--- config.mk ---
export PLATFORM = ihp-sg13g2
export DESIGN_NAME = shreg_feed_ctrl
export DESIGN_NICKNAME = d
export VERILOG_FILES = /design/src/rtl/shreg_pkg.sv /design/src/rtl/shreg_feed_cnt.sv /design/src/rtl/shreg_feed_ctrl.sv
export SDC_FILE = /design/constraint.sdc
export NUM_CORES = 1
export LEC_CHECK = 0
export BUFFER_PORTS_ARGS = -buffer_cell sg13g2_buf_4
export CORE_UTILIZATION = 50
export CTS_CLUSTER_SIZE = 6
export DETAILED_ROUTE_END_ITERATION = 12
export GPL_TIMING_DRIVEN = 0
export HOLD_SLACK_MARGIN = 0.02
export PLACE_DENSITY_LB_ADDON = 0.3
export SYNTH_ARGS = -nofsm -noshare
export SYNTH_HDL_FRONTEND = slang
export SYNTH_SLANG_ARGS = --single-unit
--- constraint.sdc ---
create_clock -name clk -period 1 [get_ports clk]
set_input_delay 0.15 -clock clk [delete_from_list [all_inputs] [get_ports clk]]
set_output_delay 0.15 -clock clk [all_outputs]
set_load 0.02 [all_outputs]
--- src/rtl/shreg_pkg.sv ---
// Shared definitions for the shift-register feed sequencer: state encoding,
// delivery mode constants and default widths.
package shreg_pkg;

  localparam int DEF_DATA_W = 8;
  localparam int DEF_REG_W  = 4;

  localparam logic MODE_SERIAL   = 1'b0;
  localparam logic MODE_PARALLEL = 1'b1;

  typedef enum logic [1:0] {
    ST_IDLE  = 2'd0,
    ST_SHIFT = 2'd1,
    ST_LOAD  = 2'd2,
    ST_DONE  = 2'd3
  } state_t;

endpackage

--- src/rtl/shreg_feed_cnt.sv ---
// Loadable down-counter with enable; holds at zero. Tracks which bit or chunk
// of the current word is on the register inputs.
module shreg_feed_cnt #(
  parameter int CNT_W = 4
) (
  input  logic             clk,
  input  logic             rst_n,
  input  logic             load,
  input  logic [CNT_W-1:0] load_val,
  input  logic             en,
  output logic [CNT_W-1:0] cnt,
  output logic             zero
);

  logic [CNT_W-1:0] cnt_q, cnt_d;

  // Next count: load wins over decrement, and the count never wraps below zero.
  always_comb begin
    cnt_d = cnt_q;
    if (load) begin
      cnt_d = load_val;
    end else if (en && (cnt_q != '0)) begin
      cnt_d = cnt_q - 1'b1;
    end
  end

  // Count register.
  always_ff @(posedge clk or negedge rst_n) begin
    if (!rst_n) begin
      cnt_q <= '0;
    end else begin
      cnt_q <= cnt_d;
    end
  end

  assign cnt  = cnt_q;
  assign zero = (cnt_q == '0);

endmodule

--- src/rtl/shreg_feed_ctrl.sv ---
// Feeds DATA_W-bit words into a REG_W-bit shift register, either serially
// (Sh/SI, MSB first) or as parallel chunks (L/D, MSB chunk first).
//
// state    | meaning
// ---------+-----------------------------------------------------------
// ST_IDLE  | waiting for a word, in_ready=1
// ST_SHIFT | presenting bits on SI with Sh (hold pauses)
// ST_LOAD  | presenting chunks on D with L (hold pauses)
// ST_DONE  | one-cycle done pulse, then back to idle
//
// The counter holds the index of the bit/chunk currently on the outputs; the
// accept edge already presents the first item so it shows one cycle later.
module shreg_feed_ctrl
  import shreg_pkg::*;
#(
  parameter int DATA_W = DEF_DATA_W,
  parameter int REG_W  = DEF_REG_W
) (
  input  logic              clk,
  input  logic              rst_n,
  input  logic              in_valid,
  input  logic [DATA_W-1:0] in_data,
  input  logic              in_mode,
  input  logic              hold,
  output logic              in_ready,
  output logic              L,
  output logic              Sh,
  output logic              SI,
  output logic [REG_W-1:0]  D,
  output logic              busy,
  output logic              done
);

  localparam int N_SER = DATA_W;
  localparam int N_PAR = DATA_W / REG_W;
  localparam int CNT_W = $clog2(DATA_W) + 1;
  localparam logic [CNT_W-1:0] SER_LAST = CNT_W'(N_SER - 1);
  localparam logic [CNT_W-1:0] PAR_LAST = CNT_W'(N_PAR - 1);

  state_t              state_q, state_d;
  logic [DATA_W-1:0]   word_q, word_d;
  logic                l_q, l_d;
  logic                sh_q, sh_d;
  logic                si_q, si_d;
  logic [REG_W-1:0]    d_q, d_d;
  logic                busy_q, busy_d;
  logic                done_q, done_d;

  logic                accept;
  logic                active;
  logic [CNT_W-1:0]    cnt;
  logic                cnt_zero;
  logic [CNT_W-1:0]    cnt_dec;
  logic [CNT_W-1:0]    cnt_ld_val;
  logic                ser_bit;
  logic [REG_W-1:0]    par_chunk;

  assign in_ready   = (state_q == ST_IDLE);
  assign accept     = in_ready && in_valid;
  assign active     = (state_q == ST_SHIFT) || (state_q == ST_LOAD);
  assign cnt_ld_val = (in_mode == MODE_PARALLEL) ? PAR_LAST : SER_LAST;
  assign cnt_dec    = cnt - 1'b1;

  shreg_feed_cnt #(.CNT_W(CNT_W)) u_cnt (
    .clk      (clk),
    .rst_n    (rst_n),
    .load     (accept),
    .load_val (cnt_ld_val),
    .en       (active && !hold),
    .cnt      (cnt),
    .zero     (cnt_zero)
  );

  // Select the next pending bit/chunk of the latched word (index cnt-1).
  always_comb begin
    ser_bit   = 1'b0;
    par_chunk = '0;
    for (int i = 0; i < N_SER; i++) begin
      if (int'(cnt_dec) == i) ser_bit = word_q[i];
    end
    for (int j = 0; j < N_PAR; j++) begin
      if (int'(cnt_dec) == j) par_chunk = word_q[j*REG_W +: REG_W];
    end
  end

  // State, data latch and output registers.
  always_ff @(posedge clk or negedge rst_n) begin
    if (!rst_n) begin
      state_q <= ST_IDLE;
      word_q  <= '0;
      l_q     <= 1'b0;
      sh_q    <= 1'b0;
      si_q    <= 1'b0;
      d_q     <= '0;
      busy_q  <= 1'b0;
      done_q  <= 1'b0;
    end else begin
      state_q <= state_d;
      word_q  <= word_d;
      l_q     <= l_d;
      sh_q    <= sh_d;
      si_q    <= si_d;
      d_q     <= d_d;
      busy_q  <= busy_d;
      done_q  <= done_d;
    end
  end

  // Next-state decode.
  always_comb begin
    state_d = state_q;
    case (state_q)
      ST_IDLE:  if (in_valid) state_d = (in_mode == MODE_PARALLEL) ? ST_LOAD : ST_SHIFT;
      ST_SHIFT,
      ST_LOAD:  if (!hold && cnt_zero) state_d = ST_DONE;
      ST_DONE:  state_d = ST_IDLE;
      default:  state_d = ST_IDLE;
    endcase
  end

  // Output register inputs: strobes default low, SI/D keep their last value.
  always_comb begin
    word_d = word_q;
    l_d    = 1'b0;
    sh_d   = 1'b0;
    si_d   = si_q;
    d_d    = d_q;
    busy_d = 1'b0;
    done_d = 1'b0;
    case (state_q)
      ST_IDLE: begin
        if (in_valid) begin
          word_d = in_data;
          busy_d = 1'b1;
          if (in_mode == MODE_SERIAL) begin
            sh_d = 1'b1;
            si_d = in_data[DATA_W-1];
          end else begin
            l_d  = 1'b1;
            si_d = 1'b0;
            d_d  = in_data[DATA_W-1 -: REG_W];
          end
        end
      end
      ST_SHIFT,
      ST_LOAD: begin
        busy_d = 1'b1;
        if (!hold) begin
          if (cnt_zero) begin
            busy_d = 1'b0;
            done_d = 1'b1;
          end else if (state_q == ST_SHIFT) begin
            sh_d = 1'b1;
            si_d = ser_bit;
          end else begin
            l_d = 1'b1;
            d_d = par_chunk;
          end
        end
      end
      default: ;
    endcase
  end

  assign L    = l_q;
  assign Sh   = sh_q;
  assign SI   = si_q;
  assign D    = d_q;
  assign busy = busy_q;
  assign done = done_q;

endmodule

# [After elaboration in Yosys (flattened, before gate mapping)]
# Cells that the tools add are included.
# Widths: inputs -> output; s select.
[word_totals] wordCells=92 register_bits=23 out_inout_bits=10 input_bits=13
[op_classes] add_sub_neg=1 mux=48 eq_ne=17 reduce_logical=17
[op_table] cell="$mux 4" count=9
[op_table] cell="$mux 1" count=29
[op_table] cell="$eq 4x4->1 const B" count=4
[op_table] cell="$ne 2x2->1 const B" count=7
[op_table] cell="$eq 4x3->1 const B" count=2
[op_table] cell="$logic_not 4->1" count=2
[op_table] cell="$pmux 1 s2" count=4
[op_table] cell="$pmux 4 s2" count=1
[op_table] cell="$mux 2" count=3
[op_table] cell="$pmux 2 s3" count=1
[op_table] cell="$reduce_and 6->1" count=1
[op_table] cell="$reduce_and 5->1" count=1
[op_table] cell="$eq 2x2->1 const B" count=2
[op_table] cell="$eq 4x2->1 const B" count=1
[op_table] cell="$logic_and 1x1->1" count=4
[op_table] cell="$reduce_and 2->1" count=2
[op_table] cell="$reduce_bool 2->1" count=2
[op_table] cell="$reduce_bool 4->1" count=1
[op_table] cell="$sub 4x1->4 const B" count=1
[op_table] cell="$mux 3" count=1
[op_table] cell="$eq 2x1->1 const B" count=1
[op_table] cell="$logic_not 2->1" count=1
[op_table] cell="$reduce_or 2->1" count=1
[op_table] cell="$logic_not 1->1" count=1
[op_table] cell="$logic_or 1x1->1" count=1

# [Logic depth before layout (Yosys ltp)]
# Gate-level depths: netlist (run 1).
[depth] depth_word=14 ltp_mapped=6 depth_no_buf=4

# [Hierarchy]
# From an unflattened synthesis (run 1), not the netlist that was laid out.
[unflattened] hier_cells=116 hier_area_um2=2124.4
[by_module_without_submodules] mod="shreg_feed_ctrl" n_inst=1 cells_each=92 seq_area_each_um2=930.8 area_each_um2=1721.6
[by_module_without_submodules] mod="shreg_feed_cnt" n_inst=1 cells_each=24 seq_area_each_um2=196.0 area_each_um2=402.8

# [Worst setup path before layout (run 1)]
# No wires, ideal clock.
[synth_timing] kind="register to register" start="register state_q[0]" end="register word_q[1]" period_less_slack_ns=1.050 stages_incl_launch_ff=6 required_time_ns=0.878 setup_ns=0.122 arrival_ns=0.928 path_buffers=2 slack_ns=-0.050 cell_sequence="dfrbpq_1 -> buf_8 -> nor2_1 -> and2_1 -> buf_2 -> mux2_1"
[synth_between] elab_chain_len=2
[synth_rtl] item="start: declaration" line_no="shreg_feed_ctrl.sv:40" source="state_t state_q, state_d;"
[synth_rtl] item="start signal: assignment" line_no="shreg_feed_ctrl.sv:98" source="state_q <= state_d;"
[synth_rtl] item="$logic_not 2->1"
[synth_rtl] item="named net in_ready" line_no="shreg_feed_ctrl.sv:25" source="output logic in_ready,"
[synth_rtl] item="$reduce_and 2->1 (no line)"
[synth_rtl] item="end signal: assignment" line_no="shreg_feed_ctrl.sv:99" source="word_q <= word_d;"
[synth_rtl] item="end: declaration" line_no="shreg_feed_ctrl.sv:41" source="logic [DATA_W-1:0] word_q, word_d;"
# The timed path passes the listed nets, and every way through them passes these cells.
# A chain may end at the register's enable or synchronous reset.

# [Worst setup path in the final report (run 1)]
[layout_timing] start="register u_cnt.cnt_q[1] (netlist: u_cnt.cnt[1])" end="register d_q[3] (netlist: D[3])"
[layout_between] elab_chain_len=8 elab_cells_between_ends=12 classes_between="1 x add/sub; 2 x eq/ne; 6 x mux; 3 x reduce/logical"
[layout_rtl] item="start: declaration" line_no="shreg_feed_cnt.sv:15" source="logic [CNT_W-1:0] cnt_q, cnt_d;"
[layout_rtl] item="start signal: assignment" line_no="shreg_feed_cnt.sv:32" source="cnt_q <= cnt_d;"
[layout_rtl] item="$sub 4x1->4" line_no="shreg_feed_ctrl.sv:62" source="assign cnt_dec = cnt - 1'b1;"
[layout_rtl] item="$logic_not 4->1" line_no="shreg_feed_ctrl.sv:82" source="if (int'(cnt_dec) == j) par_chunk = word_q[j*REG_W +: REG_W];"
[layout_rtl] item="$mux 4 (2 in a row)" line_no="shreg_feed_ctrl.sv:82"
[layout_rtl] item="$mux 4" line_no="shreg_feed_ctrl.sv:152" source="end else if (state_q == ST_SHIFT) begin"
[layout_rtl] item="$mux 4" line_no="shreg_feed_ctrl.sv:149" source="if (cnt_zero) begin"
[layout_rtl] item="$mux 4" line_no="shreg_feed_ctrl.sv:148" source="if (!hold) begin"
[layout_rtl] item="$pmux 4 s2" line_no="shreg_feed_ctrl.sv:130" source="case (state_q)"
[layout_rtl] item="end signal: assignment" line_no="shreg_feed_ctrl.sv:94" source="d_q <= '0;"
[layout_rtl] item="end signal: assignment" line_no="shreg_feed_ctrl.sv:103" source="d_q <= d_d;"
[layout_rtl] item="end: declaration" line_no="shreg_feed_ctrl.sv:45" source="logic [REG_W-1:0] d_q, d_d;"
# Parallel ways exist; a longest one is shown, timed or not. The select of a mux whose other input is x is not followed.

==> impl_metrics.toml, run 1 <==
[final_layout]
layout.cells.non_filler = 185
stdcell_area_sq_mm = 0.00307
final_net_count = 199
utilization_pct = 72.1
syn_to_final_growth_pct = 38.1
nFillCells = 171
drive_above_1_share_pct = 36.2
antennaDiodeCount = 0

[worst_hold_path]
hp-start = "in_mode"
hold_class = "in2reg"

[sta]
fmax_ghz = 0.892
drv_slew = 0
drv_fanout = 0
tns_ns = -0.811
fin_ws_ns = -0.121
max-slew-margin-rel_pct = 90.9
setup_viol = 12
period_share_pct = 112
period_needed_ns = 1.12
worst_pin_slew_ns = 0.229
hold_violations = 0
rsz0062_at_grt = "yes"
finClkSkew_ns = 0.0172

[synthesis]
synth.distinct_cells = 25
ys_ff_latch = 23
seq_area_frac_synth_pct = 50.7
syn_area_sq_mm = 0.00222
syn_inst = 121
synth.avg_cell_area_sq_um = 18.4
yosysTopAreaCell = "dfrbpq_1"
syn-num-nets = 134
yosys-top-cells-area = "dfrbpq_1, mux2_1, a22oi_1"
yosysWarnings = 1
synth_top_area_share_pct = 50.7
synth_flop_cell = "dfrbpq_1"

[grt]
grt_pass1_vias = 1120
antenna_found_initial = 0
track_usage_pct = 6.35
grt_overflow_total = 0
grt_pass1_wl_mm = 7.29
grt_max_degree = 9

[cts]
htreeDepth = 2
clk_pin_slew_ns = 0.08
clk_latency_ns = 0.21
cts_root_buf = "buf_2"
cts_max_path_buffers = 2
cts.sinks = 23
cts_tree = "done"
cts_buffers = 5

[drt]
via_per_inst = 6.62
dr.first_iter.drc_count = 162
drtAntennaViolNets = 0
drt_first_pass_iters = 4
post_drt_wl_per_cell_um = 28.0
wirelength_mm = 5.18
drc_errors = 0
vias = 1224

[floorplanning]
ios = 23
core-area_sq_mm = 0.00426
die_w_um = 102
rows = 17
dieArea_sq_mm = 0.0103
fp.dieH_um = 102
nWellTaps = 0
start_util_pct = 52.2

[pwr]
seq_power_share_pct = 45.9
ir_worst_vdd_mv = 11.0
p_leak_nw = 102
swShare_pct = 29.9
p_sw_w = 0.00129
pwr-share-comb_pct = 47.3
p_int_w = 0.00303
power_density_mw_per_mm2 = 1410
clkPwrFrac_pct = 6.8

[place]
io_buffers = 22
gp_congestion = 0.470
place_hpwl_mm = 3.10
dp.cells = 152
place_area_sq_mm = 0.00261

[worst_setup_path]
critical_path_class = "reg2reg"
cp.required_ns = 1.08
cp-startpoint = "u_cnt.cnt[1]$_DFFE_PN0P_"
reg2reg_from = "u_cnt.cnt[1]$_DFFE_PN0P_"
critPathLaunchType = "flop"
cp-end-kind = "flop"
worstPathMaxFanout = 5
critPathArrivalTime_ns = 1.21

[outcome]
status = "finished with violations"
violations = "setup timing"

[job]
drv_cap = 0
-- layer usage --
metal | vias to the layer above | wire length, um | global-route usage (%)
Metal1 | 583 | - | -
Metal2 | 549 | 2460 | 17.1
Metal3 | 92 | 2090 | 9.12
Metal4 | 0 | 626 | 0.376
Metal5 | - | 0 | 0
-- synth_stat cells (3+ instances only) --
library cell,number
mux2_1,13
dfrbpq_1,23
nand2_1,8
nor3_1,3
inv_1,7
a21oi_1,5
nor2b_1,9
buf_8,3
nor2_1,6
o21ai_1,7
nor4_1,7
and2_1,4
a22oi_1,8
-- final timing paths --
| path | slack [ns] | cells past startpoint | endpoint |
|---|---|---|---|
| max | -0.12 | 6 | D[3]$_DFFE_PN0P_ |
| min | 0.13 | 2 | u_cnt.cnt[1]$_DFFE_PN0P_ |
| max reg2reg | -0.12 | 6 | D[3]$_DFFE_PN0P_ |
| min reg2reg | 0.30 | 1 | Sh$_DFF_PN0_ |
| max in group asynchronous | 0.23 | 4 | D[3]$_DFFE_PN0P_ |
| min in group asynchronous | 0.29 | 2 | word_q[6]$_DFFE_PN0P_ |
-- layout by cell type (no fill, tap or decap), types with 2 or more instances in the layout --
cell type  netlist  routed
buf_8            3       7
nand2_1          8       7
o21ai_1          7       7
a221oi_1         2       2
nor2_1           6       2
nor4_2           1       5
dfrbpq_1        23      18
nor2_2           0       4
nand3b_1         2       2
nor2b_1          9       6
dfrbpq_2         0       5
a21o_1           2       2
or2_1            2       2
mux2_1          13      13
xnor2_1          2       2
a21oi_1          5       5
nor3_1           3       2
buf_4            1      24
inv_1            7       7
buf_1            0      23
buf_2            2      14
nor2b_2          0       3
and2_1           4       3
nor4_1           7       3
a22oi_1          8       8
-- cell families (layout without fill, tap and decap cells) --
group	after synthesis	count (layout)	share of synthesized area, %
buffers and inverters	13	77	6.37
xor gates and xnor gates	2	2	1.31
and+or+nand+nor	46	46	19.8
DFF	23	23	50.7
muxes	13	13	10.6
AOI/OAI and AO/OA	24	24	11.3
-- layout make-up --
type / count / area (sq um) / share of cell area (%)
buffer: 5 / 94.3 / 3.07
clock buffer: 5 / 45.4 / 1.48
clock inverter: 1 / 5.44 / 0.177
inverter: 7 / 39.9 / 1.30
multi-input combinational: 85 / 1040 / 33.7
sequential: 23 / 1140 / 37.0
timing repair buffer: 59 / 713 / 23.2
-- state kept, by name, indices dropped and copies added, names as in the netlist --
| register | flops |
|---|---|
| busy | 1 |
| word_q | 8 |
| SI | 1 |
| state_q | 2 |
| Sh | 1 |
| done | 1 |
| u_cnt.cnt | 4 |
| L | 1 |
| D | 4 |
-- timing repair --
action	CTS	global route
resized for setup	22	20
cloned	0	0
setup endpoints to repair	22	19
setup buffers	15	15
pin swaps	12	15
hold buffers	0	0
-- power groups by stage --
stage	clock network, W	logic (W)	registers (W)
6_report	0.000295	0.00204	0.00198
5_1_grt	0.000332	0.00220	0.00200
4_1_cts	0.000300	0.00168	0.00197
3_5_place_dp	0	0.00144	0.00199
3_3_place_gp	0	0.00136	0.00199
2_1_floorplan	0	0.000918	0.00202
-- through the flow --
stage / hold WS (ns) / setup slack, ns / total power (W)
2_1_floorplan: 0.236 / 0.00372 / 0.00293
3_3_place_gp: 0.307 / -0.120 / 0.00334
3_5_place_dp: 0.300 / -0.307 / 0.00343
4_1_cts: 0.120 / -0.0262 / 0.00395
5_1_grt: 0.122 / -0.222 / 0.00454
6_report: 0.128 / -0.121 / 0.00432
-- worst max-delay path, cell delays in order (launching register included) --
cell      delay [ns]
dfrbpq_2        0.22
buf_2           0.08
nor4_2          0.20
nor2_2          0.09
a22oi_1         0.11
buf_2           0.14
mux2_1          0.16
No activity file was read; power rests on OpenSTA's default activity.
==> inputs of run 2 (changes only) <==
CORE_UTILIZATION = 49   (was 50)
CTS_CLUSTER_DIAMETER = 50   (was not set)
SYNTH_HIERARCHICAL = 1   (was not set)
==> impl_metrics.toml, run 2 <==
[sta]
fin_worst_hold_slack_ns = 0.138
hold_violations = 0
max-slew-margin-rel_pct = 90.9
setup_viol = 11
drv_fanout = 0
worst_pin_slew_ns = 0.229
fmax_ghz = 0.923
fin_ws_ns = -0.0829
drv_slew = 0
period_needed_ns = 1.08
finClkSkew_ns = 0.00655
period_share_pct = 108
rsz0062_at_grt = "yes"

[worst_hold_path]
hold_class = "in2reg"

[worst_setup_path]
worstPathMaxFanout = 3
cp-end-kind = "flop"
critPathArrivalTime_ns = 1.13
cp.required_ns = 1.05
critPathLaunchType = "flop"
critical_path_class = "reg2reg"

[final_layout]
final_common_cell = "buf_1"
final_net_count = 193
drive_above_1_share_pct = 34.6
antennaDiodeCount = 0
largest_reg_flops = 8
mostFrequentLayoutCells = "buf_1, buf_4, dfrbpq_1"
nFillCells = 186
largest-register = "word_q"
syn_to_final_growth_pct = 37.2

[drt]
dr.first_iter.drc_count = 110
wl_metal3_mm = 1.77
route.metal4.wl_um = 224
drc_errors = 0
drtAntennaViolNets = 0
wirelength_mm = 4.74
highest_layer = "Metal4"
post_drt_wl_per_cell_um = 26.5
via_per_inst = 6.12
drt_first_pass_iters = 4
drt-metal2-wl_mm = 2.74
vias = 1096

[synthesis]
synth_most_common_cell = "dfrbpq_1"
yosys-top-cells-area = "dfrbpq_1, mux2_1, a22oi_1"
seq_area_frac_synth_pct = 53.0
synth.distinct_cells = 26
ys_ff_latch = 23
yosysTopAreaCell = "dfrbpq_1"
synth_top_area_share_pct = 53.0
synth_flop_cell = "dfrbpq_1"
synth.avg_cell_area_sq_um = 18.3
syn_area_sq_mm = 0.00212
syn-num-nets = 129
yosys-top-cells-count = "dfrbpq_1, mux2_1, nand2_1"
yosysWarnings = 4
syn_inst = 116

[outcome]
status = "finished with violations"
violations = "setup timing"

[grt]
track_usage_pct = 6.41
antenna_found_initial = 0
grt_overflow_total = 0
grt_max_degree = 9
grt_pass1_vias = 1088
grt_pass1_wl_mm = 7.14

[floorplanning]
dieArea_sq_mm = 0.0102
rows = 17
core-area_sq_mm = 0.00419
ios = 23
start_util_pct = 50.6
die_w_um = 101
fp.dieH_um = 101
nWellTaps = 0

[pwr]
ir_worst_vdd_mv = 11.4
power_density_mw_per_mm2 = 1530
p_leak_nw = 104

[cts]
clk_latency_ns = 0.20
cts_buffers = 5
cts_max_path_buffers = 2
cts_tree = "done"
cts.sinks = 23
clk_pin_slew_ns = 0.07
htreeDepth = 2
cts_root_buf = "buf_2"
cts_hold_buffers = 0

[place]
gp_congestion = 0.494
place_hpwl_mm = 3.20
dpl_worst_slack_ns = -0.260
io_buffers = 22

[job]
drv_cap = 0
==> run 2: changes by cell type after synthesis, moves of 3 or more <==
cell	before	now
nor4_1	7	0
nor2b_1	9	6
nand3_1	0	4
buf_8	3	0
==> run 2: timing repair <==
| item | 4_1_cts | 5_1_grt |
|---|---|---|
| pin swaps | 7 | 16 |
| hold endpoints to repair | 0 | 0 |
| endpoints found under the setup margin | 21 | 14 |
| gates resized for setup | 26 | 10 |
| setup buffers | 14 | 12 |
==> run 2: logic make-up after synthesis <==
kind of cell              synth area share [%]
buffers and inverters                     2.14
DFF                                       53.0
muxes                                     12.0
other                                    0.683
AOI/OAI and AO/OA                         13.9
xor gates and xnor gates                 0.683
and+or+nand+nor                           17.6
==> run 2: area by class of cell <==
cell class | instances | area (sq um) | area share (%)
Clock buffer | 5 | 45.4 | 1.56
Clock inverter | 1 | 5.44 | 0.187
Inverter | 7 | 41.7 | 1.43
Multi-Input combinational cell | 83 | 998 | 34.2
Sequential cell | 23 | 1140 | 39.0
Tie cell | 2 | 14.5 | 0.498
Timing Repair Buffer | 58 | 673 | 23.1
==> run 2: critical path, stage by stage, from the launching register on <==
cell	delay (ns)
dfrbpq_2	0.21
buf_8	0.08
nor4_2	0.17
nor2_2	0.07
a21o_1	0.14
and3_1	0.09
a221oi_1	0.18
==> run 2: worst paths after layout <==
check | startpoint | to | slack [ns] | cells after the start
setup / recovery | u_cnt/cnt[1]$_DFFE_PN0P_ | SI$_DFFE_PN0P_ | -0.08 | 6
hold / removal | in_data[2] | word_q[2]$_DFFE_PN0P_ | 0.14 | 2
setup reg to reg | u_cnt/cnt[1]$_DFFE_PN0P_ | SI$_DFFE_PN0P_ | -0.08 | 6
hold reg to reg | D[1]$_DFFE_PN0P_ | D[1]$_DFFE_PN0P_ | 0.33 | 1
max in group asynchronous | rst_n | D[2]$_DFFE_PN0P_ | 0.24 | 4
min in group asynchronous | rst_n | word_q[5]$_DFFE_PN0P_ | 0.26 | 2
==> run 2: per-stage QoR <==
stage / area, sq um / TNS, ns / std cells / power [W] / utilization [%]
final: 2920 / -0.461 / 179 / 0.00445 / 69.5
after global routing: 2920 / -1.23 / 179 / 0.00467 / 69.5
after CTS: 2790 / -0.266 / 167 / 0.00421 / 66.6
after detailed placement: 2530 / -2.79 / 148 / 0.00359 / 60.2
after floorplan: 2130 / -0.108 / 116 / 0.00302 / -
after global placement: 2450 / -1.34 / 138 / 0.00344 / 58.5
==> run 2: per-layer routing <==
layer / vias to the layer above / global-route usage (%)
Metal5: - / 0
Metal4: 0 / 0.476
Metal1: 557 / -
Metal2: 499 / 17.9
Metal3: 40 / 8.68
==> run 2: report_power, final <==
| group | total, W | switching [W] | internal (W) |
|---|---|---|---|
| Sequential | 0.00206 | 0.000204 | 0.00185 |
| Combinational | 0.00211 | 0.00100 | 0.00111 |
| Clock | 0.000290 | 0.000186 | 0.000103 |
==> inputs of run 3 (changes only) <==
BUFFER_PORTS_ARGS = not set   (was -buffer_cell sg13g2_buf_4)
CORE_UTILIZATION = 54   (was 49)
DONT_BUFFER_PORTS = 1   (was not set)
GPL_TIMING_DRIVEN = 1   (was 0)
==> impl_metrics.toml, run 3 (same netlist as run 2, synthesis figures left out) <==
[outcome]
status = "finished with violations"
violations = "setup timing"

[final_layout]
nFillCells = 195
largest-register = "word_q"
mostFrequentLayoutCells = "dfrbpq_1, buf_1, mux2_1"
antennaDiodeCount = 0
largest_reg_flops = 8
final_net_count = 159
syn_to_final_growth_pct = 13.2
drive_above_1_share_pct = 16.6

[grt]
grt_pass1_wl_mm = 5.85
grt_pass1_vias = 911
track_usage_pct = 5.92
antenna_found_initial = 0
grt_max_degree = 24
grt_overflow_total = 0

[sta]
drv_slew = 0
rsz0062_at_grt = "yes"
fin_ws_ns = -0.0324
max-slew-margin-rel_pct = 94.2
drv_fanout = 0
fmax_ghz = 0.969
hold_violations = 0
finClkSkew_ns = 0.00845
period_needed_ns = 1.03
worst_pin_slew_ns = 0.145
period_share_pct = 103
setup_viol = 4

[worst_setup_path]
critPathLaunchType = "flop"
r2r_cells = 6
worstPathMaxFanout = 4
cp.required_ns = 1.06
critical_path_class = "reg2reg"
cp-end-kind = "flop"
critPathArrivalTime_ns = 1.10

[job]
drv_cap = 0

[cts]
clk_pin_slew_ns = 0.07
cts_root_buf = "buf_2"
cts_tree = "done"
cts.sinks = 23
cts_buffers = 5
htreeDepth = 2
clk_latency_ns = 0.20
cts_max_path_buffers = 2

[pwr]
ir_worst_vdd_mv = 25.2
p_leak_nw = 98.0
total_power_w = 0.00391
power_density_mw_per_mm2 = 1630

[floorplanning]
fp.dieH_um = 97.7
ios = 23
nWellTaps = 0
rows = 16
dieArea_sq_mm = 0.00955
core-area_sq_mm = 0.00377
die_w_um = 97.7
start_util_pct = 56.3

[place]
io_buffers = 0
dpl_worst_slack_ns = -0.0274
place_hpwl_mm = 2.89
gp_congestion = 0.487

[drt]
drt_first_pass_iters = 4
drc_errors = 0
vias = 962
wirelength_mm = 3.91
drtAntennaViolNets = 0
via_per_inst = 6.63
post_drt_wl_per_cell_um = 27.0
dr.first_iter.drc_count = 117

[worst_hold_path]
hold_class = "in2async"
-- run 3: cell count changes in the layout (fill, tap and decap cells not counted), sizes merged --
cell / previous run / this run
buf: 63 / 29
-- run 3: routing by layer --
metal	up-vias	GRT usage [%]	wire (um)
Metal1	488	-	-
Metal2	425	16.3	2090
Metal3	49	8.08	1550
Metal4	0	0.471	268
Metal5	-	0	0
-- run 3: stage by stage --
stage               instance area (sq um)  hold slack [ns]   TNS, ns  std cells  util [%]
floorplan                            2130            0.247    -0.108        116         -
global placement                     2260            0.256         0        131      60.0
detailed placement                   2260            0.256   -0.0432        131      60.0
CTS                                  2320           0.0456  -0.00683        137      61.5
global route                         2400           0.0264    -0.523        145      63.7
finish                               2400           0.0475   -0.0450        145      63.7
-- run 3: final timing paths --
kind	from	endpoint	slack [ns]
hold reg to reg	word_q[6]$_DFFE_PN0P_	word_q[6]$_DFFE_PN0P_	0.35
max in group asynchronous	rst_n	D[2]$_DFFE_PN0P_	0.92
setup / recovery	state_q[1]$_DFFE_PN0P_	u_cnt/cnt[1]$_DFFE_PN0P_	-0.03
hold / removal	rst_n	word_q[5]$_DFFE_PN0P_	0.05
min in group clk	in_data[2]	word_q[2]$_DFFE_PN0P_	0.07
setup reg to reg	state_q[1]$_DFFE_PN0P_	u_cnt/cnt[1]$_DFFE_PN0P_	-0.03
-- run 3: final cells by class --
cell class | count | area [sq um] | share of cell area [%]
clock inverters | 1 | 5.44 | 0.226
inverters | 7 | 39.9 | 1.66
clock buffers | 5 | 45.4 | 1.89
multi-input cells | 83 | 971 | 40.4
tie cells | 2 | 14.5 | 0.604
repair buffers | 24 | 196 | 8.15
flip-flops and latches | 23 | 1130 | 47.1
-- run 3: timing repair --
item                                    4_1_cts  5_1_grt
gates cloned                                  0        0
gates resized for setup                       4        6
endpoints found under the setup margin        5       12
setup buffers                                 0        8
hold buffers                                  0        0
pin swaps                                     1       13
-- run 3: critical path, cell delays in order, from the launching register on --
cell	delay, ns
dfrbpq_2	0.21
xnor2_1	0.14
buf_1	0.11
nor2_2	0.09
nand2b_2	0.08
or3_2	0.18
a22oi_1	0.09
-- run 3: report_power, final --
group	internal, W	switching [W]
clock	0.000103	0.000183
combinational	0.000753	0.000739
sequential	0.00185	0.000285
total	0.00270	0.00121
